<file path="config.mk">
export PLATFORM = asap7
export DESIGN_NAME = dmem_arbiter
export DESIGN_NICKNAME = d
export VERILOG_FILES = /design/src/rtl/dmem_arb_pkg.sv /design/src/rtl/dmem_arb_rr_pick.sv /design/src/rtl/dmem_arbiter.sv
export SDC_FILE = /design/constraint.sdc
export NUM_CORES = 1
export LEC_CHECK = 0
export ABC_AREA = 1
export ABC_CLOCK_PERIOD_IN_PS = 580
export BUFFER_PORTS_ARGS = -buffer_cell BUFx3_ASAP7_75t_R
export CAP_MARGIN = 0
export CORE_ASPECT_RATIO = 0.8
export CORE_MARGIN = 1
export CORE_UTILIZATION = 40
export CORNER = BC
export DETAILED_ROUTE_END_ITERATION = 16
export HOLD_SLACK_MARGIN = 15.0
export PLACE_DENSITY = 0.77
export SYNTH_ARGS = -nofsm -noshare
export SYNTH_HDL_FRONTEND = slang
export SYNTH_HIERARCHICAL = 1
export SYNTH_MINIMUM_KEEP_SIZE = 0
export SYNTH_SLANG_ARGS = --single-unit
</file>
<file path="constraint.sdc">
# times in ps, capacitances in fF
create_clock -name clk_i -period 580 [get_ports clk_i]
set_input_delay 29 -clock clk_i [delete_from_list [all_inputs] [get_ports clk_i]]
set_output_delay 29 -clock clk_i [all_outputs]
set_load 10 [all_outputs]
</file>
<file path="src/rtl/dmem_arb_pkg.sv">
`default_nettype none
// ============================================================================
// Module   : dmem_arb_pkg
// Brief    : Shared types and constants for the data-memory arbiter.
// Revision : 1.0 - initial release
// ============================================================================
package dmem_arb_pkg;

    localparam int NUM_REQ = 2;

    typedef enum logic [1:0] {
        IDLE   = 2'd0,
        ACCESS = 2'd1,
        RESP   = 2'd2
    } arb_state_t;

    // 0 = core load/store, 1 = debug/DMA loader
    typedef logic owner_t;

    localparam owner_t c_owner_core  = 1'b0;
    localparam owner_t c_owner_debug = 1'b1;

    function automatic logic [NUM_REQ-1:0] owner_onehot(input owner_t owner);
        return NUM_REQ'(1) << owner;
    endfunction

endpackage
`default_nettype wire

</file>
<file path="src/rtl/dmem_arb_rr_pick.sv">
`default_nettype none
// ============================================================================
// Module   : dmem_arb_rr_pick
// Brief    : Combinational round-robin picker with optional owner lock.
// Revision : 1.0 - initial release
// ============================================================================
module dmem_arb_rr_pick
    import dmem_arb_pkg::*;
(
    input  logic [NUM_REQ-1:0] i_req,
    input  owner_t             i_last,
    input  owner_t             i_owner,
    input  logic               i_locked,
    output logic               o_grant_valid,
    output owner_t             o_winner,
    output logic               o_lock_hold
);

    always_comb begin
        o_grant_valid = |i_req;
        o_winner      = c_owner_core;
        o_lock_hold   = 1'b0;
        // A locked owner that still requests keeps the memory and bypasses fairness
        if (i_locked && i_req[i_owner]) begin
            o_winner    = i_owner;
            o_lock_hold = 1'b1;
        end else begin
            case (i_req)
                2'b01:   o_winner = c_owner_core;
                2'b10:   o_winner = c_owner_debug;
                2'b11:   o_winner = ~i_last;
                default: o_winner = c_owner_core;
            endcase
        end
    end

endmodule
`default_nettype wire

</file>
<file path="src/rtl/dmem_arbiter.sv">
`default_nettype none
// ============================================================================
// Module   : dmem_arbiter
// Brief    : Round-robin arbiter sharing one single-port data memory between
//            the core (port 0) and the debug/DMA loader (port 1).
// Config   : DMEM_ARB_LOCK_EN - lets the owner hold the memory across transactions
// Revision : 1.0 - initial release
// ============================================================================
module dmem_arbiter
    import dmem_arb_pkg::*;
#(
    parameter int DATA_WIDTH = 32,
    parameter int ADDR_WIDTH = 32
) (
    input  logic                                clk_i,
    input  logic                                rst_i,
    input  logic [NUM_REQ-1:0]                  req_i,
    input  logic [NUM_REQ-1:0]                  we_i,
    input  logic [NUM_REQ-1:0][ADDR_WIDTH-1:0]  addr_i,
    input  logic [NUM_REQ-1:0][DATA_WIDTH-1:0]  wdata_i,
    input  logic [NUM_REQ-1:0]                  lock_i,
    output logic [NUM_REQ-1:0]                  gnt_o,
    output logic [NUM_REQ-1:0]                  rvalid_o,
    output logic [DATA_WIDTH-1:0]               rdata_o,
    output logic [ADDR_WIDTH-1:0]               mem_addr_o,
    output logic [DATA_WIDTH-1:0]               mem_wdata_o,
    output logic                                mem_we_o,
    input  logic [DATA_WIDTH-1:0]               mem_rdata_i,
    output logic                                busy_o
);

    arb_state_t              r_state;
    owner_t                  r_owner;
    owner_t                  r_last;
    logic [NUM_REQ-1:0]      r_gnt;
    logic [NUM_REQ-1:0]      r_rd_pending;
    logic [DATA_WIDTH-1:0]   r_rdata;
    logic [ADDR_WIDTH-1:0]   r_addr_hold;
    logic [DATA_WIDTH-1:0]   r_wdata_hold;

    logic                    w_locked;
    logic                    w_grant_valid;
    owner_t                  w_winner;
    logic                    w_lock_hold;

    dmem_arb_rr_pick u_pick (
        .i_req         (req_i),
        .i_last        (r_last),
        .i_owner       (r_owner),
        .i_locked      (w_locked),
        .o_grant_valid (w_grant_valid),
        .o_winner      (w_winner),
        .o_lock_hold   (w_lock_hold)
    );

`ifdef DMEM_ARB_LOCK_EN
    logic r_locked;
    logic w_decide;

    assign w_decide = (r_state == IDLE) || (r_state == RESP);

    always_ff @(posedge clk_i or posedge rst_i) begin
        if (rst_i) begin
            r_locked <= 1'b0;
        end else if (r_state == ACCESS) begin
            r_locked <= lock_i[r_owner];
        end else if (w_decide && r_locked && !req_i[r_owner]) begin
            r_locked <= 1'b0;
        end
    end

    assign w_locked = r_locked;
`else
    logic w_unused_lock;

    assign w_unused_lock = ^lock_i;
    assign w_locked      = 1'b0;
`endif

    always_ff @(posedge clk_i or posedge rst_i) begin
        if (rst_i) begin
            r_state      <= IDLE;
            r_owner      <= c_owner_core;
            r_last       <= c_owner_debug;
            r_gnt        <= '0;
            r_rd_pending <= '0;
            r_rdata      <= '0;
            r_addr_hold  <= '0;
            r_wdata_hold <= '0;
        end else begin
            case (r_state)
                IDLE, RESP: begin
                    r_rd_pending <= '0;
                    if (w_grant_valid) begin
                        r_state <= ACCESS;
                        r_owner <= w_winner;
                        r_gnt   <= owner_onehot(w_winner);
                        if (!w_lock_hold) begin
                            r_last <= w_winner;
                        end
                    end else begin
                        r_state <= IDLE;
                        r_gnt   <= '0;
                    end
                end
                ACCESS: begin
                    r_state      <= RESP;
                    r_gnt        <= '0;
                    // Hold the address/data so the memory pins stay quiet during RESP
                    r_addr_hold  <= addr_i[r_owner];
                    r_wdata_hold <= wdata_i[r_owner];
                    if (!we_i[r_owner]) begin
                        r_rd_pending <= owner_onehot(r_owner);
                        r_rdata      <= mem_rdata_i;
                    end else begin
                        r_rd_pending <= '0;
                    end
                end
                default: begin
                    r_state      <= IDLE;
                    r_gnt        <= '0;
                    r_rd_pending <= '0;
                end
            endcase
        end
    end

    assign gnt_o       = r_gnt;
    assign rvalid_o    = r_rd_pending;
    assign rdata_o     = r_rdata;
    assign busy_o      = (r_state != IDLE);

    // Reset gates the write strobe directly so a mid-ACCESS reset cannot commit a write
    assign mem_we_o    = (r_state == ACCESS) && we_i[r_owner] && !rst_i;
    assign mem_addr_o  = (r_state == ACCESS) ? addr_i[r_owner]  : r_addr_hold;
    assign mem_wdata_o = (r_state == ACCESS) ? wdata_i[r_owner] : r_wdata_hold;

endmodule
`default_nettype wire

</file>
; ---- Word level (Yosys, flattened, before mapping)
; Cells that the tools add are included.
[totals]
in_bits = 168
reg_bits = 104
out_inout_bits = 102
[classes]
reduce_logical = 9
shifts = 2
n_eq_ne = 4
muxes = 15
bitwise = 2
order_cmp = 1
[op_table]
columns = cell, n
row1 = 2-to-1 mux 32 bit, 6
row2 = 2-to-1 mux 2 bit, 4
row3 = "equality test 2 bit, second input constant", 3
row4 = case mux 2 bit (2 select lines), 1
row5 = AND reduction 2 bit, 2
row6 = OR reduction 2 bit, 2
row7 = "left shift 1 x 1 -> 2 bit, first input constant", 2
row8 = 2-to-1 mux 1 bit, 3
row9 = "equality test 2 x 1 -> 1 bit, second input constant", 1
row10 = logical AND 1 bit, 2
row11 = zero test 2 bit, 1
row12 = "less-than comparator 1 x 2 -> 1 bit, second input constant", 1
row13 = inverter 1 bit, 2
row14 = case mux 1 bit (2 select lines), 1
row15 = nonzero test 2 bit, 1
row16 = zero test 1 bit, 1

; ---- Logic depth before layout (Yosys ltp)
; Gate-level depths: netlist (run 1).
[logic_depth]
word_depth = 5
mapped_depth = 10

; ---- By module
; Netlist (run 1), hierarchy kept.
[modules_own_cells]
columns = mod, seq_area_each_um2, cells_per_inst, instances, area_per_inst_um2
row1 = dmem_arbiter, 39.424, 559, 1, 79.913
row2 = dmem_arb_rr_pick, 0.000, 10, 1, 0.816

; ---- Least setup slack after synthesis (run 1)
; OpenSTA, ideal clock, no wires.
[synth_path]
path_type = input-to-output
start = input rst_i
end = output mem_we_o
arrival_ps = 329.4
path_buffers = 0
cell_stages = 2
setup_slack_ps = 221.6
t_required_ps = 551.0
path_cell_list = INVx1 AND3x1
[synth_between]
elab_chain_cells = 2
[synth_lines]
columns = element, line
row1 = from (decl), dmem_arbiter.sv:16  ; input logic rst_i,
row2 = zero test 1 bit, dmem_arbiter.sv:134  ; assign mem_we_o = (r_state == ACCESS) && we_i[r_owner] && !rst_i;
row3 = logical AND 1 bit, dmem_arbiter.sv:134
row4 = to (decl), dmem_arbiter.sv:27  ; output logic mem_we_o,
; No other way between the ends.

; ---- Worst setup path after layout (run 1)
[layout_path]
start = register r_owner
end = output mem_addr_o[4]
[layout_between]
elab_chain_cells = 3
[layout_lines]
columns = element, line
row1 = from (decl), dmem_arbiter.sv:33  ; owner_t r_owner;
row2 = from (signal assigned), dmem_arbiter.sv:83  ; r_owner <= c_owner_core;
row3 = from (signal assigned), dmem_arbiter.sv:96  ; r_owner <= w_winner;
row4 = 2-to-1 mux 32 bit (not written as such) (2 in a row), dmem_arbiter.sv:135  ; assign mem_addr_o = (r_state == ACCESS) ? addr_i[r_owner] : r_addr_hold;
row5 = 2-to-1 mux 32 bit, -
row6 = to (decl), dmem_arbiter.sv:25  ; output logic [ADDR_WIDTH-1:0] mem_addr_o,
; No other way between the ends. The select of a mux whose other input is x is not followed.

==> flow_summary.toml, run 1 <==
[status]
status = "complete, no violations"

[sta]
finalSetupTns_ps = 0
maxSlewHeadroom = 0.347
fin_skew_ps = 3.27
rsz0062_at_grt = "no"
tightest_slew_ps = 209
max_freq_mhz = 2210
drv_slew = 0
period_minus_slack_ps = 452
setup_viol_count_final = 0
min_period_over_period = 0.780
final_hold_viol_count = 0

[routing]
wire_per_inst_um = 1.82
m4WireLength_um = 324
wl_m3_um = 1220
wl_m2_um = 783
drt-total-wl_um = 2500
first_iter_violations = 173
final_antenna_net_count = 0
drt_pass1_iterations = 4
drcViolationCount = 0
vias_per_cell = 5.97
num_vias = 8210

[placed_design]
gp_congestion = 0.569
io_buffers = 267
hpwl_um = 1530

[floorplanning]
coreArea_um2 = 197
die_y_um = 14.7
die_w_um = 17.9
placementRows = 46
start_util = 0.411
io_pins = 270
die_area_um2 = 263

[clock_tree]
cts_inserted_buffers = 9
clkLatencyLatePin_ps = 50
h-tree-depth = 3
cts.sinks = 104
cts_tree = "built"
clkTransAtPathRegs_ps = 23
postCtsSetupRepairBufs = 0
clock_path_buffers = 2
cts-root-buf = "BUFx4"

[final_layout]
n_antenna_cell = 0
nFillCells = 941
final_util = 0.697
drive_gt1_frac = 0.513
nets = 1447
final_common_cell = "BUFx2"
mostFrequentLayoutCells = "BUFx2 (360), BUFx3 (274), NAND2x1 (200)"
multi_input_area_um2 = 36.0
seqCellArea_um2 = 39.4
area_growth_syn_to_layout_pct = 69.6

[worst_setup_path]
cp_slowest_cell = "DFFASRHQNx1"
crit_fanout = 37
worstPathRequired_ps = 551
cp-end-kind = "output port"
critPathMostFrequentCell = "BUFx3"
crit_chain = "INVx3 -> BUFx3 -> NAND2x1 -> AO21x1 -> BUFx2 -> OAI21x1 -> BUFx3"
max_stage_delay_ps = 105
worstPathBufferInverterCount = 4
rr_endpoint = "r_addr_hold[4]"
regToRegStartpoint = "r_owner"
crit_type = "flip-flop to output port"
start_kind = "flip-flop"
arrival_ps = 423
ff2ff_setup_slack_ps = 211
r2r_cells = 7
critPathTopFamily = "buffers and inverters"

[global_route]
grt_overflow = 0
grt_pass1_wl_um = 3560
grt_max_degree = 55
grt_util_all_layers = 0.106
grt_pass1_vias = 7296

[logic_synthesis]
syn_area_um2 = 80.7
synthTopCellsByArea = "DFFASRHQNx1 (49%), NAND2x1 (22%), OAI21x1 (14%)"
synth.avg_cell_area_um2 = 0.142
synth_cell_types = 19
syn_inst = 569
ys_seq_area_frac = 0.488
synth.largest_area_cell = "DFFASRHQNx1"
ys_seq_elements = 104
yosys_warnings = 33
netlist.area_leader.share = 0.488

[hold_path]
worstHoldPathType = "input port to async pin"

[power_and_ir_drop]
p_leak_uw = 0.0749
irDropWorstVdd_mv = 4.63
powerDensity_nw_per_um2 = 11700

[job]
max-cap-violations = 0
[worst max-delay path by stage]
stage / startpoint / to / slack (ps) / cells after the start
CTS: r_owner / mem_wdata_o[9] / 155 / 7
detailed placement: r_state[0] / mem_wdata_o[23] / 218 / 6
global placement: r_state[0] / mem_wdata_o[23] / 216 / 6
floorplan: rst_i / mem_we_o / 222 / 2
finish: r_owner / mem_addr_o[4] / 128 / 7
global route: r_owner / mem_addr_o[26] / 119 / 7
[flip-flops by register name, summed over array words and instances (netlist names)]
signal and count:
r_owner 1, r_addr_hold 32, r_wdata_hold 32, gnt_o 2
rdata_o 32, r_last 1, r_state 2, rvalid_o 2
[cell families after synthesis]
kind of cell | share of synthesized area
simple gates | 0.229
compound gates | 0.216
flops | 0.488
buf+inv | 0.0652
other cells | 0.00108
[worst min-delay path, delay by kind of cell]
| kind | cells | cell delay [ps] |
|---|---|---|
| buffers and inverters | 3 | 71 |
[power by group]
group / switching (uW) / internal (uW) / total, uW
registers: 50.5 / 383 / 434
logic: 653 / 362 / 1010
clock network: 96.5 / 51.9 / 148
total: 800 / 797 / 1600
[stage by stage]
step | cell area (um^2) | instances | power (uW) | setup WS (ps) | hold slack, ps
finish | 137 | 1375 | 1600 | 128 | 19.2
global route | 137 | 1375 | 1640 | 119 | 17.0
CTS | 126 | 1219 | 1530 | 155 | -2.05
detailed placement | 109 | 1000 | 1320 | 218 | 36.7
global placement | 109 | 1000 | 1320 | 216 | 36.3
floorplan | 85.2 | 672 | 1100 | 222 | 30.7
[repair_timing]
| action | in CTS | in global routing |
|---|---|---|
| hold endpoints to repair | 104 | 44 |
| hold buffers | 204 | 156 |
| gates resized for setup | 0 | 0 |
[cell usage after synthesis, drive strengths merged]
| cell type | number |
|---|---|
| AND2 | 1 |
| AND3 | 3 |
| AO21 | 66 |
| AOI21 | 2 |
| AOI22 | 1 |
| BUF | 38 |
| DFFASRHQN | 104 |
| INV | 49 |
| NAND2 | 202 |
| NOR2 | 2 |
| OAI21 | 97 |
| OR2 | 1 |
| OR3 | 1 |
| TIEHI | 1 |
| TIELO | 1 |
[final cells by class]
| type | count | share of cell area |
|---|---|---|
| clock buffers | 10 | 0.00799 |
| clock inverters | 5 | 0.00501 |
| inverters | 49 | 0.0163 |
| multi-input cells | 376 | 0.263 |
| flip-flops and latches | 104 | 0.288 |
| well taps | 92 | 0.0196 |
| tie cells | 105 | 0.0336 |
| repair buffers | 634 | 0.367 |
[per-layer routing]
layer	GRT usage	vias to the layer above	share of wire
M1	-	3106	-
M2	0.211	4287	0.31
M3	0.210	629	0.49
M4	0.0537	188	0.13
M5	0.0447	0	0.067
M6	0	0	0
M7	0	-	0
Power figures use the tool's default switching activity.
==> inputs of run 2 (changes only) <==
- ABC_CLOCK_PERIOD_IN_PS: 580 -> 365
- PLACE_DENSITY: 0.77 -> 0.8
- clock period: 580 -> 365 ps (I/O delays scaled with it)
==> flow_summary.toml, run 2 (synthesized netlist as in run 1, its figures left out) <==
[status]
status = "complete, no violations"

[worst_setup_path]
arrival_ps = 305
crit_chain = "INVx2 -> NAND2x2 -> INVx2 -> BUFx6f -> OAI21x1 -> BUFx3"
r2r_cells = 7
cp-end-kind = "output port"
max_stage_delay_ps = 58
regToRegStartpoint = "r_owner"
cp_slowest_cell = "DFFASRHQNx1"
crit_path_end = "mem_addr_o[9]"
start_kind = "flip-flop"
crit_fanout = 38
ff2ff_setup_slack_ps = 101
critPathMostFrequentCell = "INVx2"
startpoint = "r_state[0]"
crit_type = "flip-flop to output port"
worstPathRequired_ps = 347
rr_endpoint = "rdata_o[5]"

[routing]
drcViolationCount = 0
num_vias = 8684
wl_m2_um = 818
wire_per_inst_um = 1.85
wl_m3_um = 1420
first_iter_violations = 120
final_antenna_net_count = 0
drt_pass1_iterations = 5
drt-total-wl_um = 2730
vias_per_cell = 5.87
m4WireLength_um = 324

[placed_design]
io_buffers = 267
gp_congestion = 0.558
placed_cells = 1004
hpwl_um = 1510
placed_cell_area_um2 = 109

[clock_tree]
cts.sinks = 104
cts_inserted_buffers = 9
cts-root-buf = "BUFx4"
cts_tree = "built"
postCtsSetupRepairBufs = 0
cts_resized = 0
clkLatencyLatePin_ps = 50
h-tree-depth = 3
cts_hold_buf = 209
clock_path_buffers = 2
clkTransAtPathRegs_ps = 22

[sta]
maxSlewHeadroom = 0.369
min_period_over_period = 0.885
period_minus_slack_ps = 323
drv_slew = 0
finalSetupTns_ps = 0
fin_skew_ps = 3.27
max_freq_mhz = 3100
rsz0062_at_grt = "no"
setup_viol_count_final = 0
tightest_slew_ps = 202
final_hold_viol_count = 0

[global_route]
grt_pass1_vias = 7260
grt_util_all_layers = 0.104
grt_max_degree = 105
grt_overflow = 0
grt_pass1_wl_um = 3520

[floorplanning]
start_util = 0.411
die_area_um2 = 263
placementRows = 46
coreArea_um2 = 197
die_w_um = 17.9
die_y_um = 14.7
io_pins = 270

[power_and_ir_drop]
p_leak_uw = 0.0802
powerDensity_nw_per_um2 = 18300
irDropWorstVdd_mv = 9.36

[final_layout]
stdcell_count = 1479
multi_input_area_um2 = 36.0
seqCellArea_um2 = 39.4
drive_gt1_frac = 0.549
final_common_cell = "BUFx2"
stdcell_area_um2 = 144
nFillCells = 826
area_growth_syn_to_layout_pct = 78.9
mostFrequentLayoutCells = "BUFx2 (462), BUFx3 (274), NAND2x1 (200)"
nets = 1550
n_antenna_cell = 0

[hold_path]
worstHoldPathType = "input port to flip-flop"
worstHoldPathCells = 5

[job]
max-cap-violations = 0
[run 2: cell count changes in the layout (fill, tap and decap cells not counted)]
cell and delta:
BUFx8 -1, BUFx6f +4, BUFx2 +102, CKINVDCx5p33 -1
[run 2: per-stage QoR]
step,worst slack [ps],hold WS (ps),utilization,power (uW)
6_report,42.0,9.70,0.735,2650
5_1_grt,34.8,7.05,0.735,2710
4_1_cts,56.8,-12.4,0.642,2450
3_5_place_dp,113,31.9,0.557,2100
3_3_place_gp,117,31.8,0.557,2090
2_1_floorplan,28.1,20.0,-,1750
[run 2: how the worst min path moves through the flow]
stage                         start          endpoint  slack [ps]
floorplan           mem_rdata_i[28]       rdata_o[28]          20
global placement     mem_rdata_i[7]        rdata_o[7]          32
detailed placement  mem_rdata_i[17]       rdata_o[17]          32
CTS                     wdata_i[19]  r_wdata_hold[19]         -12
global route               req_i[0]          gnt_o[0]           7
finish                     req_i[0]          gnt_o[0]          10
[run 2: worst max-delay path, delay by kind of cell (launching register included)]
family	cells	cell delay, ps
buf+inv	4	111
simple gates	1	29
flops	1	58
compound gates	1	24
[run 2: routing by layer]
layer / track usage / up-vias / part of all wire
M5: 0.0387 / 0 / 0.061
M1: - / 3313 / -
M7: 0 / - / 0
M4: 0.0537 / 178 / 0.12
M3: 0.203 / 639 / 0.52
M2: 0.216 / 4554 / 0.30
M6: 0 / 0 / 0
[run 2: where the power goes]
group / internal, uW / switching, uW / total [uW]
Clock: 77.6 / 148 / 226
Combinational: 653 / 1080 / 1740
Sequential: 609 / 75.0 / 684
[run 2: cell type report]
cell class,count,share of cell area
Clock buffer,12,0.00788
Clock inverter,4,0.00252
Inverter,49,0.0154
Multi-Input combinational cell,376,0.249
Sequential cell,104,0.273
Tap cell,92,0.0186
Tie cell,105,0.0318
Timing Repair Buffer,737,0.402
